--- config.mk ---
export PLATFORM = asap7
export DESIGN_NAME = tx_egress_arbiter_flat
export DESIGN_NICKNAME = d
export VERILOG_FILES = /design/src/rtl/tx_egress_arbiter_if.sv /design/src/rtl/tx_egress_arbiter.sv /design/src/flat_wrapper.sv
export SDC_FILE = /design/constraint.sdc
export NUM_CORES = 1
export LEC_CHECK = 0
export BUFFER_PORTS_ARGS = -buffer_cell BUFx3_ASAP7_75t_R
export CAP_MARGIN = 20
export CORE_UTILIZATION = 40
export CORNER = WC
export CTS_CLUSTER_SIZE = 25
export DETAILED_ROUTE_END_ITERATION = 12
export GPL_TIMING_DRIVEN = 0
export PLACE_DENSITY = 0.62
export SLEW_MARGIN = 20
export SYNTH_ARGS = -nofsm -noshare
export SYNTH_HDL_FRONTEND = slang
export SYNTH_SLANG_ARGS = --single-unit
--- constraint.sdc ---
# times in ps, capacitances in fF
create_clock -name clk -period 460 [get_ports clk]
set_clock_uncertainty 5 [all_clocks]
set_input_delay 92 -clock clk [delete_from_list [all_inputs] [get_ports clk]]
set_output_delay 92 -clock clk [all_outputs]
set_load 5 [all_outputs]
--- src/rtl/tx_egress_arbiter_if.sv ---
// Bundle between the transaction-layer output FIFOs, the egress arbiter and the
// downstream consumer / counter reader. The arbiter takes the master view.
interface tx_egress_arbiter_if;
  logic        emptyP0, emptyP1, emptyP2, emptyP3;
  logic [11:0] dataOutputP0, dataOutputP1, dataOutputP2, dataOutputP3;
  logic        popOutP0, popOutP1, popOutP2, popOutP3;
  logic        ready;
  logic [11:0] dataOut;
  logic        validOut;
  logic [1:0]  grant;
  logic        init;
  logic        req;
  logic [1:0]  idx;
  logic [4:0]  counterOut;
  logic        counterValid;

  modport master (
    input  emptyP0, emptyP1, emptyP2, emptyP3,
    input  dataOutputP0, dataOutputP1, dataOutputP2, dataOutputP3,
    input  ready, init, req, idx,
    output popOutP0, popOutP1, popOutP2, popOutP3,
    output dataOut, validOut, grant, counterOut, counterValid
  );

  modport slave (
    output emptyP0, emptyP1, emptyP2, emptyP3,
    output dataOutputP0, dataOutputP1, dataOutputP2, dataOutputP3,
    output ready, init, req, idx,
    input  popOutP0, popOutP1, popOutP2, popOutP3,
    input  dataOut, validOut, grant, counterOut, counterValid
  );
endinterface

--- src/rtl/tx_egress_arbiter.sv ---
// Round-robin egress arbiter: drains four FIFOs one word at a time onto a
// registered valid/ready output and keeps a 5-bit forwarded-word count per port.
module tx_egress_arbiter (
  input  logic                clk,
  input  logic                reset,
  tx_egress_arbiter_if.master bus
);
  typedef enum logic [1:0] {IDLE = 2'd0, POP = 2'd1, WAIT = 2'd2} state_t;

  state_t      state, state_nx;
  logic [1:0]  sel, sel_nx, last;
  logic [3:0]  pop_q, pop_nx;
  logic [11:0] data_q;
  logic        valid_q;
  logic [1:0]  grant_q;
  logic [4:0]  count [4];
  logic [4:0]  cnt_out_q;
  logic        cnt_valid_q;

  logic [3:0]  empty;
  logic [11:0] fifo_data [4];
  logic        slot_free, load, rr_found;
  logic [1:0]  rr_pick, rr_cand;

  assign empty        = {bus.emptyP3, bus.emptyP2, bus.emptyP1, bus.emptyP0};
  assign fifo_data[0] = bus.dataOutputP0;
  assign fifo_data[1] = bus.dataOutputP1;
  assign fifo_data[2] = bus.dataOutputP2;
  assign fifo_data[3] = bus.dataOutputP3;

  // The slot counts as free when the word on it is being taken on this edge.
  assign slot_free = !valid_q || bus.ready;
  assign load      = (state == WAIT);

  // Search starts one past the last served port, so a backlogged port waits at most three grants.
  always_comb begin
    // NOTE: every always_comb output gets a default before any branch, so no latch is inferred.
    rr_found = 1'b0;
    rr_pick  = last;
    rr_cand  = last;
    for (int i = 1; i <= 4; i++) begin
      rr_cand = last + 2'(i);
      if (!rr_found && !empty[rr_cand]) begin
        rr_found = 1'b1;
        rr_pick  = rr_cand;
      end
    end
  end

  always_comb begin
    state_nx = state;
    sel_nx   = sel;
    pop_nx   = '0;
    unique case (state)
      IDLE: if (rr_found && slot_free) begin
        state_nx = POP;
        sel_nx   = rr_pick;
        pop_nx   = 4'b0001 << rr_pick;
      end
      POP:     state_nx = WAIT;
      WAIT:    state_nx = IDLE;
      default: state_nx = IDLE;
    endcase
  end

  always_ff @(posedge clk or negedge reset) begin
    if (!reset) begin
      state   <= IDLE;
      sel     <= '0;
      last    <= 2'd3;
      pop_q   <= '0;
      data_q  <= '0;
      valid_q <= 1'b0;
      grant_q <= '0;
    end else begin
      // NOTE: sequential state uses non-blocking assignments so every register samples pre-edge values.
      state <= state_nx;
      sel   <= sel_nx;
      pop_q <= pop_nx;
      if (load) begin
        data_q  <= fifo_data[sel];
        grant_q <= sel;
        valid_q <= 1'b1;
        last    <= sel;
      end else if (valid_q && bus.ready) begin
        valid_q <= 1'b0;
      end
    end
  end

  always_ff @(posedge clk or negedge reset) begin
    if (!reset) begin
      // NOTE: the counter array is cleared by the async reset like any other register, so it stays flops.
      for (int i = 0; i < 4; i++) count[i] <= '0;
      cnt_out_q   <= '0;
      cnt_valid_q <= 1'b0;
    end else begin
      if (bus.req) begin
        cnt_out_q   <= count[bus.idx];
        cnt_valid_q <= 1'b1;
      end else begin
        cnt_valid_q <= 1'b0;
      end
      if (bus.init) begin
        for (int i = 0; i < 4; i++) count[i] <= '0;
      end else if (load) begin
        count[sel] <= count[sel] + 5'd1;
      end
    end
  end

  assign bus.popOutP0     = pop_q[0];
  assign bus.popOutP1     = pop_q[1];
  assign bus.popOutP2     = pop_q[2];
  assign bus.popOutP3     = pop_q[3];
  assign bus.dataOut      = data_q;
  assign bus.validOut     = valid_q;
  assign bus.grant        = grant_q;
  assign bus.counterOut   = cnt_out_q;
  assign bus.counterValid = cnt_valid_q;
endmodule

--- src/flat_wrapper.sv ---
// flat-port wrapper written by rule: the top's interface ports become plain ports
module tx_egress_arbiter_flat 
  (clk, reset, bus_emptyP0, bus_emptyP1, bus_emptyP2, bus_emptyP3, bus_dataOutputP0, bus_dataOutputP1, bus_dataOutputP2, bus_dataOutputP3, bus_ready, bus_init, bus_req, bus_idx, bus_popOutP0, bus_popOutP1, bus_popOutP2, bus_popOutP3, bus_dataOut, bus_validOut, bus_grant, bus_counterOut, bus_counterValid);
  tx_egress_arbiter_if bus_i ();
  input  logic clk;
  input  logic reset;
  input wire logic [$bits(bus_i.emptyP0)-1:0] bus_emptyP0;
  input wire logic [$bits(bus_i.emptyP1)-1:0] bus_emptyP1;
  input wire logic [$bits(bus_i.emptyP2)-1:0] bus_emptyP2;
  input wire logic [$bits(bus_i.emptyP3)-1:0] bus_emptyP3;
  input wire logic [$bits(bus_i.dataOutputP0)-1:0] bus_dataOutputP0;
  input wire logic [$bits(bus_i.dataOutputP1)-1:0] bus_dataOutputP1;
  input wire logic [$bits(bus_i.dataOutputP2)-1:0] bus_dataOutputP2;
  input wire logic [$bits(bus_i.dataOutputP3)-1:0] bus_dataOutputP3;
  input wire logic [$bits(bus_i.ready)-1:0] bus_ready;
  input wire logic [$bits(bus_i.init)-1:0] bus_init;
  input wire logic [$bits(bus_i.req)-1:0] bus_req;
  input wire logic [$bits(bus_i.idx)-1:0] bus_idx;
  output wire logic [$bits(bus_i.popOutP0)-1:0] bus_popOutP0;
  output wire logic [$bits(bus_i.popOutP1)-1:0] bus_popOutP1;
  output wire logic [$bits(bus_i.popOutP2)-1:0] bus_popOutP2;
  output wire logic [$bits(bus_i.popOutP3)-1:0] bus_popOutP3;
  output wire logic [$bits(bus_i.dataOut)-1:0] bus_dataOut;
  output wire logic [$bits(bus_i.validOut)-1:0] bus_validOut;
  output wire logic [$bits(bus_i.grant)-1:0] bus_grant;
  output wire logic [$bits(bus_i.counterOut)-1:0] bus_counterOut;
  output wire logic [$bits(bus_i.counterValid)-1:0] bus_counterValid;
  assign bus_i.emptyP0 = bus_emptyP0;
  assign bus_i.emptyP1 = bus_emptyP1;
  assign bus_i.emptyP2 = bus_emptyP2;
  assign bus_i.emptyP3 = bus_emptyP3;
  assign bus_i.dataOutputP0 = bus_dataOutputP0;
  assign bus_i.dataOutputP1 = bus_dataOutputP1;
  assign bus_i.dataOutputP2 = bus_dataOutputP2;
  assign bus_i.dataOutputP3 = bus_dataOutputP3;
  assign bus_i.ready = bus_ready;
  assign bus_i.init = bus_init;
  assign bus_i.req = bus_req;
  assign bus_i.idx = bus_idx;
  assign bus_popOutP0 = bus_i.popOutP0;
  assign bus_popOutP1 = bus_i.popOutP1;
  assign bus_popOutP2 = bus_i.popOutP2;
  assign bus_popOutP3 = bus_i.popOutP3;
  assign bus_dataOut = bus_i.dataOut;
  assign bus_validOut = bus_i.validOut;
  assign bus_grant = bus_i.grant;
  assign bus_counterOut = bus_i.counterOut;
  assign bus_counterValid = bus_i.counterValid;
  tx_egress_arbiter u_core (.clk(clk), .reset(reset), .bus(bus_i));
endmodule
==> results by group, run 1 <==
Outcome
  – Run status: completed

Yosys
  – Unique masters post-synth: 33
  – Top-area cell type share of the netlist area: 41.6%
  – Sequential share of the synthesized area: 41.6%
  – Synth Instances: between 300 and 400
  – Synth async-reset ratio: 100%
  – Mean Syn Cell Area: 0.134 um^2
  – Area contributors post-synth: DFFASRHQNx1 (42%), AO21x1 (7.2%), AND2x2 (6.8%)
  – Synth Cell Area: about 46 um^2
  – Register bit total from synthesis: between 50 and 60
  – Post-synth top flop: DFFASRHQNx1
  – Synth area leader: DFFASRHQNx1
  – Yosys warnings: 1

STA
  – Worst-Margin Slew: around 100 ps
  – Achievable frequency: ~2200 MHz
  – Final period util: about 100%
  – Hold Vio Cnt, Final: 0
  – Final TNS setup: 0 ps
  – Final setup violating endpoints: 0
  – Final setup margin: ~13 ps
  – RSZ-0062 raised after global routing: no
  – Fin crit period: around 450 ps
  – Slew headroom: around two thirds
  – Count of pins over their slew limit: 0

Worst setup path
  – Crit path DAT: 502 ps
  – Crit end category: flip-flop
  – Crit path kind: reg -> reg
  – Peak fanout along the critical path: 10
  – Worst path max stage delay: around 110 ps
  – FF-to-FF path depth: 6
  – Slowest-stage cell, CP: DFFASRHQNx1
  – Worst path depth: 6
  – Critical Path RT: 515 ps
  – Worst Path Buf+Inv: 2
  – Crit start category: flip-flop
  – CP Cell Sequence: BUFx2 -> OA211x2 -> OA222x2 -> NAND2x2 -> AO32x1 -> BUFx3
  – Top delay family on crit path: compound AO/OA/AOI/OAI gates

Final layout
  – # fillers: 638
  – Share of layout cells above drive strength 1: a little over two fifths
  – Fin nets: 550
  – Ant diodes: 0
  – Finished Cell Area: about 60 um^2
  – Most frequent cells in the layout: BUFx3 (86), INVx1 (51), DFFASRHQNx1 (51), TIEHIx1 (51), AO21x1 (38)
  – Area Growth Syn to Fin: 29.2%
  – Commonest non-fill, non-tap cell in the layout: BUFx3

Job
  – Max cap viols: 0

Clock network
  – Clock-pin slew on the worst setup and hold paths: roughly 43 ps
  – CTS Buffer Depth: 2
  – CTS Buf Count: 5
  – CTS tree: built
  – CTS sink cnt: 51
  – CTS root buf: BUFx4
  – CTS H-tree lvls: 2
  – Clk Latency, worst-skew pair: 86 ps

Floorplan
  – Die Wd: 12.8 um
  – Num rows: 39
  – Die area: about 160 um^2
  – Starting Density: 41.1%
  – Chip height: approximately 13 um
  – Core area: ~110 um^2
  – Top-level I/O count: 84

Global route
  – Vias in the first global route: around 3400
  – GRT Total Usage: between 7 and 8%
  – Largest net degree at the start of global routing: 52
  – First-pass GRT wire length: ~1700 um
  – GR Overflow Total: 0

Route
  – Drt wl/cell: between 1.5 and 2 um
  – TritonRoute pass-1 iters: 5
  – WL final: 1050 um
  – # DRC: 0
  – Starting DRT DRC Count: 99
  – Avg Vias per Cell: 6.43
  – Remaining antenna violation count: 0
  – Vias after detailed routing: roughly 3700

Placement
  – GPL Wtd Cong: roughly 0.53
  – Dpl ws: ~1.9 ps
  – Post-detail-place hpwl: about 800 um
  – PortBufs: 81
  – Placed inst area: slightly below 60 um^2

Power and ir drop
  – Peak supply drop: about 4.4 mV
  – Total Power: 0.000530 W
  – Pleak: 642 nW
  – PD cells: a little under 9000 nW/um^2

Hold path
  – Hold crit path type: in -> async
sequential cells by signal, indices dropped and copies added, names as in the netlist:
signal,count
u_core.count,20
u_core.bus.dataOut,12
u_core.bus.counterOut,5
u_core.pop_q,4
u_core.bus.grant,2
u_core.last,2
u_core.sel,2
u_core.state,2
u_core.bus.counterValid,1
u_core.bus.validOut,1
layout make-up:
type	count	area (um^2)	share of cell area, %
inverter	52	2.29	3.81
sequential	51	19.3	32.2
tap	78	2.27	3.79
timing repair buffer	88	8.02	13.4
clock inverter	1	0.0729	0.121
buffer	27	2.49	4.15
clock buffer	7	0.889	1.48
tie	51	2.23	3.72
multi-input combinational	215	22.4	37.3
cell usage after synthesis, types with 3 or more instances:
library cell and number:
DFFASRHQNx1 51, INVx1 51, AO21x1 38, AND2x2 36, NAND2x1 27, OA211x2 20, BUFx2 19, NOR2x1 19
AO222x2 12, AOI21x1 8, AND3x1 7, AND4x1 7, OA21x2 6, AO22x1 5, AO32x1 5, BUFx3 5
OR2x2 5, AO221x1 3, OR4x1 3
timing repair:
action / CTS / global route
hold buffers: 1 / 1
endpoints found under the hold margin: 1 / 13
endpoints found under the setup margin: 5 / 7
pin swaps: 0 / 1
resized for setup: 1 / 3
setup buffers: 1 / 2
routing by layer:
metal | GRT usage [%] | vias up | routed length (um) | share of wire [%]
M1 | - | 1419 | - | -
M2 | 18.3 | 1967 | 425 | 40
M3 | 15.1 | 215 | 484 | 46
M4 | 2.21 | 63 | 90 | 8.5
M5 | 2.91 | 0 | 53 | 5.0
M6 | 0 | 0 | 0 | 0
M7 | 0 | - | 0 | 0
cell families (layout without fill, tap and decap cells):
| logic type | count (synthesis) | in the layout | synth area share (%) |
|---|---|---|---|
| buffers and inverters | 79 | 175 | 10.3 |
| and+or+nand+nor | 107 | 107 | 20.6 |
| AOI/OAI and AO/OA | 104 | 104 | 26.0 |
| DFF | 51 | 51 | 41.6 |
| xor gates and xnor gates | 4 | 4 | 1.41 |
| other | 1 | 51 | 0.0941 |
path summary, 6_finish.rpt:
check,endpoint,slack [ps],from
setup / recovery,u_core.count[3],13,u_core.sel[1]
hold / removal,u_core.count[6],17,reset
setup reg to reg,u_core.count[3],13,u_core.sel[1]
hold reg to reg,u_core.bus.grant[1],79,u_core.bus.grant[1]
max in group asynchronous,u_core.last[0],323,reset
min in group clk,u_core.bus.counterValid,23,bus_req
per-stage QoR:
| stage | cells | hold slack [ps] | utilization, % |
|---|---|---|---|
| 3_5_place_dp | 555 | 79.3 | 51.3 |
| 6_report | 570 | 16.6 | 53.0 |
| 5_1_grt | 570 | 13.6 | 53.0 |
| 4_1_cts | 565 | 22.6 | 52.3 |
| 3_3_place_gp | 555 | 79.8 | 51.3 |
| 2_1_floorplan | 396 | 44.2 | - |
report_power, final:
group,internal [W],switching (W),leakage (nW)
combinational,0.000161,0.000165,517
clock,0.0000290,0.0000324,16.9
sequential,0.000123,0.0000193,108
total,0.000313,0.000217,642
worst reg2reg max path, stage by stage, from the launching register on:
cell,delay [ps]
DFFASRHQNx1,112
BUFx2,61
OA211x2,73
OA222x2,63
NAND2x2,37
AO32x1,45
BUFx3,26
No activity file was read; power rests on OpenSTA's default activity.
==> run 2, diff against run 1 <==
CORE_UTILIZATION = 55   (was 40)
PLACE_DENSITY = 0.81   (was 0.62)
==> run 2 against run 1 <==
  * Sequential power about the same
  * Largest cell class unchanged
  * Register-to-register slack worse by 8 ps
  * Final area shrank 0.90%
  * Critical path type unchanged
  * Critical endpoint is now u_core.count[4]
  * Maximum frequency fell by 1.7%
  * Utilization increased by 20 points
==> results by group, run 2 (synthesized netlist as in run 1, its figures left out) <==
Final layout
  – FF/Latch Area: approximately 19 um^2
  – Multi-input logic area: 22.4 um^2
  – Largest Register: u_core.count
  – Largest register FFs: 20
  – Commonest non-fill, non-tap cell in the layout: BUFx3
  – Fin nets: around 550
  – # fillers: between 400 and 500
  – Area Growth Syn to Fin: 28.0%
  – Final Non-Filler Cells: 558
  – Share of layout cells above drive strength 1: about 44%
  – Ant diodes: 0
  – Most frequent cells in the layout: BUFx3 (87), INVx1 (51), DFFASRHQNx1 (51), TIEHIx1 (51), AO21x1 (37)

Placement
  – Placed instance count: around 540
  – Post-detail-place hpwl: around 790 um
  – PortBufs: just over 80
  – GPL Wtd Cong: roughly 0.55

Global route
  – First-pass GRT wire length: roughly 1600 um
  – Largest net degree at the start of global routing: 52
  – GR Overflow Total: 0
  – GRT Total Usage: 9.99%
  – Vias in the first global route: around 3400

Clock network
  – CTS Buf Count: 5
  – CTS Buffer Depth: 2
  – Clock-pin slew on the worst setup and hold paths: roughly 64 ps
  – CTS H-tree lvls: 2
  – CTS tree: built
  – CTS root buf: BUFx2
  – Clk Latency, worst-skew pair: between 80 and 90 ps
  – CTS sink cnt: 51

Route
  – Drt wl/cell: between 1.5 and 2 um
  – Max layer used: M5
  – M3 Wirelength: ~460 um
  – WL M2: 371 um
  – Avg Vias per Cell: 6.69
  – Remaining antenna violation count: 0
  – Starting DRT DRC Count: 167
  – TritonRoute pass-1 iters: 4
  – WL final: just over 1000 um
  – M4 wire len: roughly 140 um
  – Vias after detailed routing: 3735
  – # DRC: 0

STA
  – Final TNS setup: 0 ps
  – Achievable frequency: 2200 MHz
  – Hold Vio Cnt, Final: 0
  – Worst-Margin Slew: 102 ps
  – Final period util: slightly below 100%
  – Final setup violating endpoints: 0
  – Worst hold slack: roughly 8.9 ps
  – Slew headroom: between 60% and 70%
  – Count of pins over their slew limit: 0
  – RSZ-0062 raised after global routing: yes
  – Fin crit period: around 450 ps

Floorplan
  – Core area: about 81 um^2
  – Die area: roughly 130 um^2
  – Starting Density: 57.1%
  – Num rows: 33
  – Die Wd: 11.2 um
  – Top-level I/O count: 84
  – Chip height: between 10 and 15 um

Power and ir drop
  – Switching Share: 41.3%
  – Comb power frac: 62.8%
  – Clock power share: 9.9%
  – Peak supply drop: ~2.8 mV
  – Pleak: 639 nW
  – P_sw: 0.000215 W
  – Internal Power: 0.000306 W
  – PD cells: between 8000 and 9000 nW/um^2
  – Flop pwr share: between 20% and 30%

Hold path
  – Hold crit path type: in -> async

Worst setup path
  – Crit path DAT: slightly above 500 ps
  – Critical Path RT: between 500 and 600 ps
  – Crit path kind: reg -> reg
  – Crit end category: flip-flop
  – Peak fanout along the critical path: 10
  – Crit start category: flip-flop

Job
  – Max cap viols: 0

Outcome
  – Run status: completed
-- run 2: cell count changes in the layout (fill, tap and decap cells not counted) --
cell,delta
INVx3,-1
AO21x2,+1
BUFx6f,-1
AO21x1,-1
BUFx2,+6
BUFx3,+1
BUFx4,-5
-- run 2: power groups by stage --
stage | registers [W] | clock network, W | logic (W)
finish | 0.000142 | 0.0000519 | 0.000328
global route | 0.000144 | 0.0000555 | 0.000342
CTS | 0.000142 | 0.0000528 | 0.000324
detailed placement | 0.000145 | 0 | 0.000321
global placement | 0.000145 | 0 | 0.000319
floorplan | 0.000142 | 0 | 0.000257
-- run 2: worst paths after layout --
kind | slack [ps] | depth (start not counted) | startpoint | end
worst max-delay path | 5 | 7 | u_core.sel[0] | u_core.count[4]
worst min-delay path | 9 | 2 | reset | u_core.count[1]
worst min register to register | 78 | 1 | u_core.bus.grant[1] | u_core.bus.grant[1]
min in group clk | 18 | 2 | bus_req | u_core.bus.counterValid
max in group asynchronous | 340 | 3 | reset | u_core.last[0]
worst max register to register | 5 | 7 | u_core.sel[0] | u_core.count[4]
-- run 2: area by class of cell --
type	instances	share of cell area [%]
clock buffers	7	1.25
repair buffers	89	13.5
well taps	66	3.24
plain buffers	27	4.22
multi-input cells	215	37.7
flip-flops and latches	51	32.5
tie cells	51	3.75
inverters	52	3.85
-- run 2: per-stage QoR --
stage	total power (W)	instance area, um^2	setup WS [ps]	utilization (%)
final	0.000522	59.5	5.23	73.1
after detailed placement	0.000466	57.7	5.56	70.9
after global routing	0.000542	59.5	-4.47	73.1
after global placement	0.000464	57.7	5.26	70.9
after floorplan	0.000400	48.7	32.8	-
after CTS	0.000519	58.6	1.30	72.1
-- run 2: what timing repair did --
item,4_1_cts,5_1_grt
endpoints found under the setup margin,4,6
setup buffers,1,3
pin swaps,0,3
resized for setup,2,4
hold buffers,1,1
hold endpoints to repair,1,11
-- run 2: worst max-delay path, cell delays in order, from the launching register on --
cell         delay, ps
DFFASRHQNx1        116
BUFx12f             42
BUFx12f             30
BUFx6f              31
OR4x2               87
NOR2x1              33
AND4x1              49
AO221x2             32
-- run 2: per-layer routing --
layer,vias up,GRT usage (%)
M7,-,0
M5,0,3.24
M1,1421,-
M6,0,0
M3,292,18.9
M2,1967,24.0
M4,55,3.02
==> run 3, diff against run 2 <==
SETUP_SLACK_MARGIN = 20.0   (was unset)
==> run 3 against run 2 <==
  * Power increased by 0.73%
  * Sequential cell count unchanged
  * Non-clock buffer count increased by 4
  * Critical path depth increased by 1
  * Critical path type unchanged
  * Cell count increased by 0.72%
  * Largest cell class unchanged
  * Combinational power increased by 1%
  * Clock power about the same
  * Largest power group unchanged
==> results by group, run 3 (synthesized netlist as in run 1, its figures left out) <==
Outcome
  – Run status: completed

Worst setup path
  – Capturing point of the worst reg2reg path: u_core.count[1]
  – Critical Path RT: ~510 ps
  – Peak fanout along the critical path: 10
  – Crit end category: flip-flop
  – Crit start category: flip-flop
  – Crit path DAT: between 500 and 600 ps
  – CP startpoint: u_core.sel[0]
  – FF-to-FF path depth: 8
  – R2R Setup Slk: 12 ps
  – Critical R2R Launch: u_core.sel[0]
  – Crit path kind: reg -> reg
  – Worst Setup EP: u_core.count[1]

Route
  – # DRC: 0
  – M3 Wirelength: approximately 470 um
  – Starting DRT DRC Count: approximately 160
  – Drt wl/cell: 1.83 um
  – M4 wire len: 130 um
  – Vias after detailed routing: between 3000 and 4000
  – WL final: about 1000 um
  – Avg Vias per Cell: roughly 6.7
  – WL M2: approximately 380 um
  – TritonRoute pass-1 iters: 4
  – Remaining antenna violation count: 0

Global route
  – M3 Usage GRT: 19.4%
  – GR peak layer: M2
  – GR Overflow Total: 0
  – Vias in the first global route: roughly 3400
  – Largest net degree at the start of global routing: between 50 and 60
  – GRT M4 Usage: around 3%
  – First-pass GRT wire length: 1640 um
  – GRT Total Usage: 10.1%
  – M2 Resource Use GR: 24.1%

Placement
  – PortBufs: just over 80
  – GPL Wtd Cong: ~0.55
  – Placed instance count: 543
  – Post-detail-place hpwl: roughly 800 um

Clock network
  – Clk Latency, worst-skew pair: around 85 ps
  – CTS Buffer Depth: 2
  – CTS root buf: BUFx2
  – CTS tree: built
  – CTS Buf Count: 5
  – Clock-pin slew on the worst setup and hold paths: between 60 and 70 ps
  – CTS sink cnt: between 50 and 60
  – CTS H-tree lvls: 2

Floorplan
  – Die Wd: approximately 11 um
  – Top-level I/O count: 84
  – Die area: around 130 um^2
  – Core area: between 80 and 90 um^2
  – Chip height: about 11 um
  – Starting Density: a little under three fifths
  – Num rows: 33

Final layout
  – Commonest non-fill, non-tap cell in the layout: BUFx3
  – Share of layout cells above drive strength 1: between 40% and 50%
  – Largest register FFs: 20
  – Most frequent cells in the layout: BUFx3 (88), INVx1 (51), DFFASRHQNx1 (51), TIEHIx1 (51), AO21x1 (37)
  – Final Non-Filler Cells: between 500 and 600
  – Area Growth Syn to Fin: 29.1%
  – Fin nets: between 500 and 600
  – Largest Register: u_core.count
  – Ant diodes: 0

STA
  – Count of pins over their slew limit: 0
  – Slew headroom: between 60% and 70%
  – Worst-Margin Slew: slightly above 100 ps
  – Final setup violating endpoints: 0
  – Achievable frequency: about 2200 MHz
  – Hold Vio Cnt, Final: 0
  – RSZ-0062 raised after global routing: yes
  – Final period util: a little over nine tenths
  – Fin crit period: 448 ps

Power and ir drop
  – Pleak: ~650 nW
  – Clock power share: under 10%
  – PD cells: 8760 nW/um^2
  – Total Power: 0.000525 W
  – Comb power frac: between 60 and 70%
  – Peak supply drop: between 2 and 3 mV
  – Switching Share: between 40% and 50%
  – Internal Power: roughly 0.00031 W
  – Flop pwr share: ~27%
  – P_sw: 0.000216 W

Hold path
  – Hold crit path type: in -> async

Job
  – Max cap viols: 0
[run 3: layout make-up]
cell class	count	area (um^2)
well taps	66	1.92
tie cells	51	2.23
repair buffers	93	8.53
multi-input cells	215	22.4
fillers	453	21.3
inverters	52	2.29
clock buffers	7	0.744
plain buffers	27	2.52
flip-flops and latches	51	19.3
[run 3: stage by stage]
step / util [%] / hold WS (ps) / setup slack [ps] / area, um^2 / setup TNS (ps)
final: 73.8 / 9.39 / 11.9 / 60.0 / 0
after detailed placement: 70.9 / 80.9 / 5.56 / 57.7 / 0
after global placement: 70.9 / 80.1 / 5.26 / 57.7 / 0
after CTS: 73.1 / 17.5 / 14.2 / 59.4 / 0
after floorplan: - / 44.2 / 32.8 / 48.7 / 0
after global routing: 73.8 / 5.08 / -0.324 / 60.0 / -0.324
[run 3: worst max-delay path: stages, from the launching register on]
cell and delay [ps]:
DFFASRHQNx1 116, BUFx12f 42, BUFx12f 30, BUFx6f 31
OR4x2 79, BUFx6f 35, NAND2x1 13, OA211x2 41
BUFx2 26
[run 3: how the worst min path moves through the flow]
stage / to / cells past startpoint / slack, ps / startpoint
after detailed placement: u_core.bus.counterOut[2] / 1 / 81 / u_core.bus.counterOut[2]
after global placement: u_core.bus.grant[1] / 1 / 80 / u_core.bus.grant[1]
after global routing: u_core.count[18] / 2 / 5 / reset
after CTS: u_core.bus.counterValid / 2 / 18 / bus_req
final: u_core.count[1] / 2 / 9 / reset
after floorplan: u_core.last[0] / 0 / 44 / reset
[run 3: per-layer routing]
metal,share of wire [%],vias up
M1,-,1428
M2,37,2010
M3,45,292
M4,13,58
M5,5.2,0
M6,0,0
M7,0,-
[run 3: timing repair]
action | CTS | global route
endpoints found under the hold margin | 1 | 11
endpoints found under the setup margin | 8 | 15
pin swaps | 5 | 0
resized for setup | 5 | 2
hold buffers | 1 | 1
setup buffers | 8 | 0
[run 3: power groups by stage]
stage	Sequential, W	Clock (W)	Combinational, W
5_1_grt	0.000144	0.0000555	0.000346
6_report	0.000142	0.0000519	0.000332
3_5_place_dp	0.000145	0	0.000321
3_3_place_gp	0.000145	0	0.000319
4_1_cts	0.000142	0.0000528	0.000328
2_1_floorplan	0.000142	0	0.000257
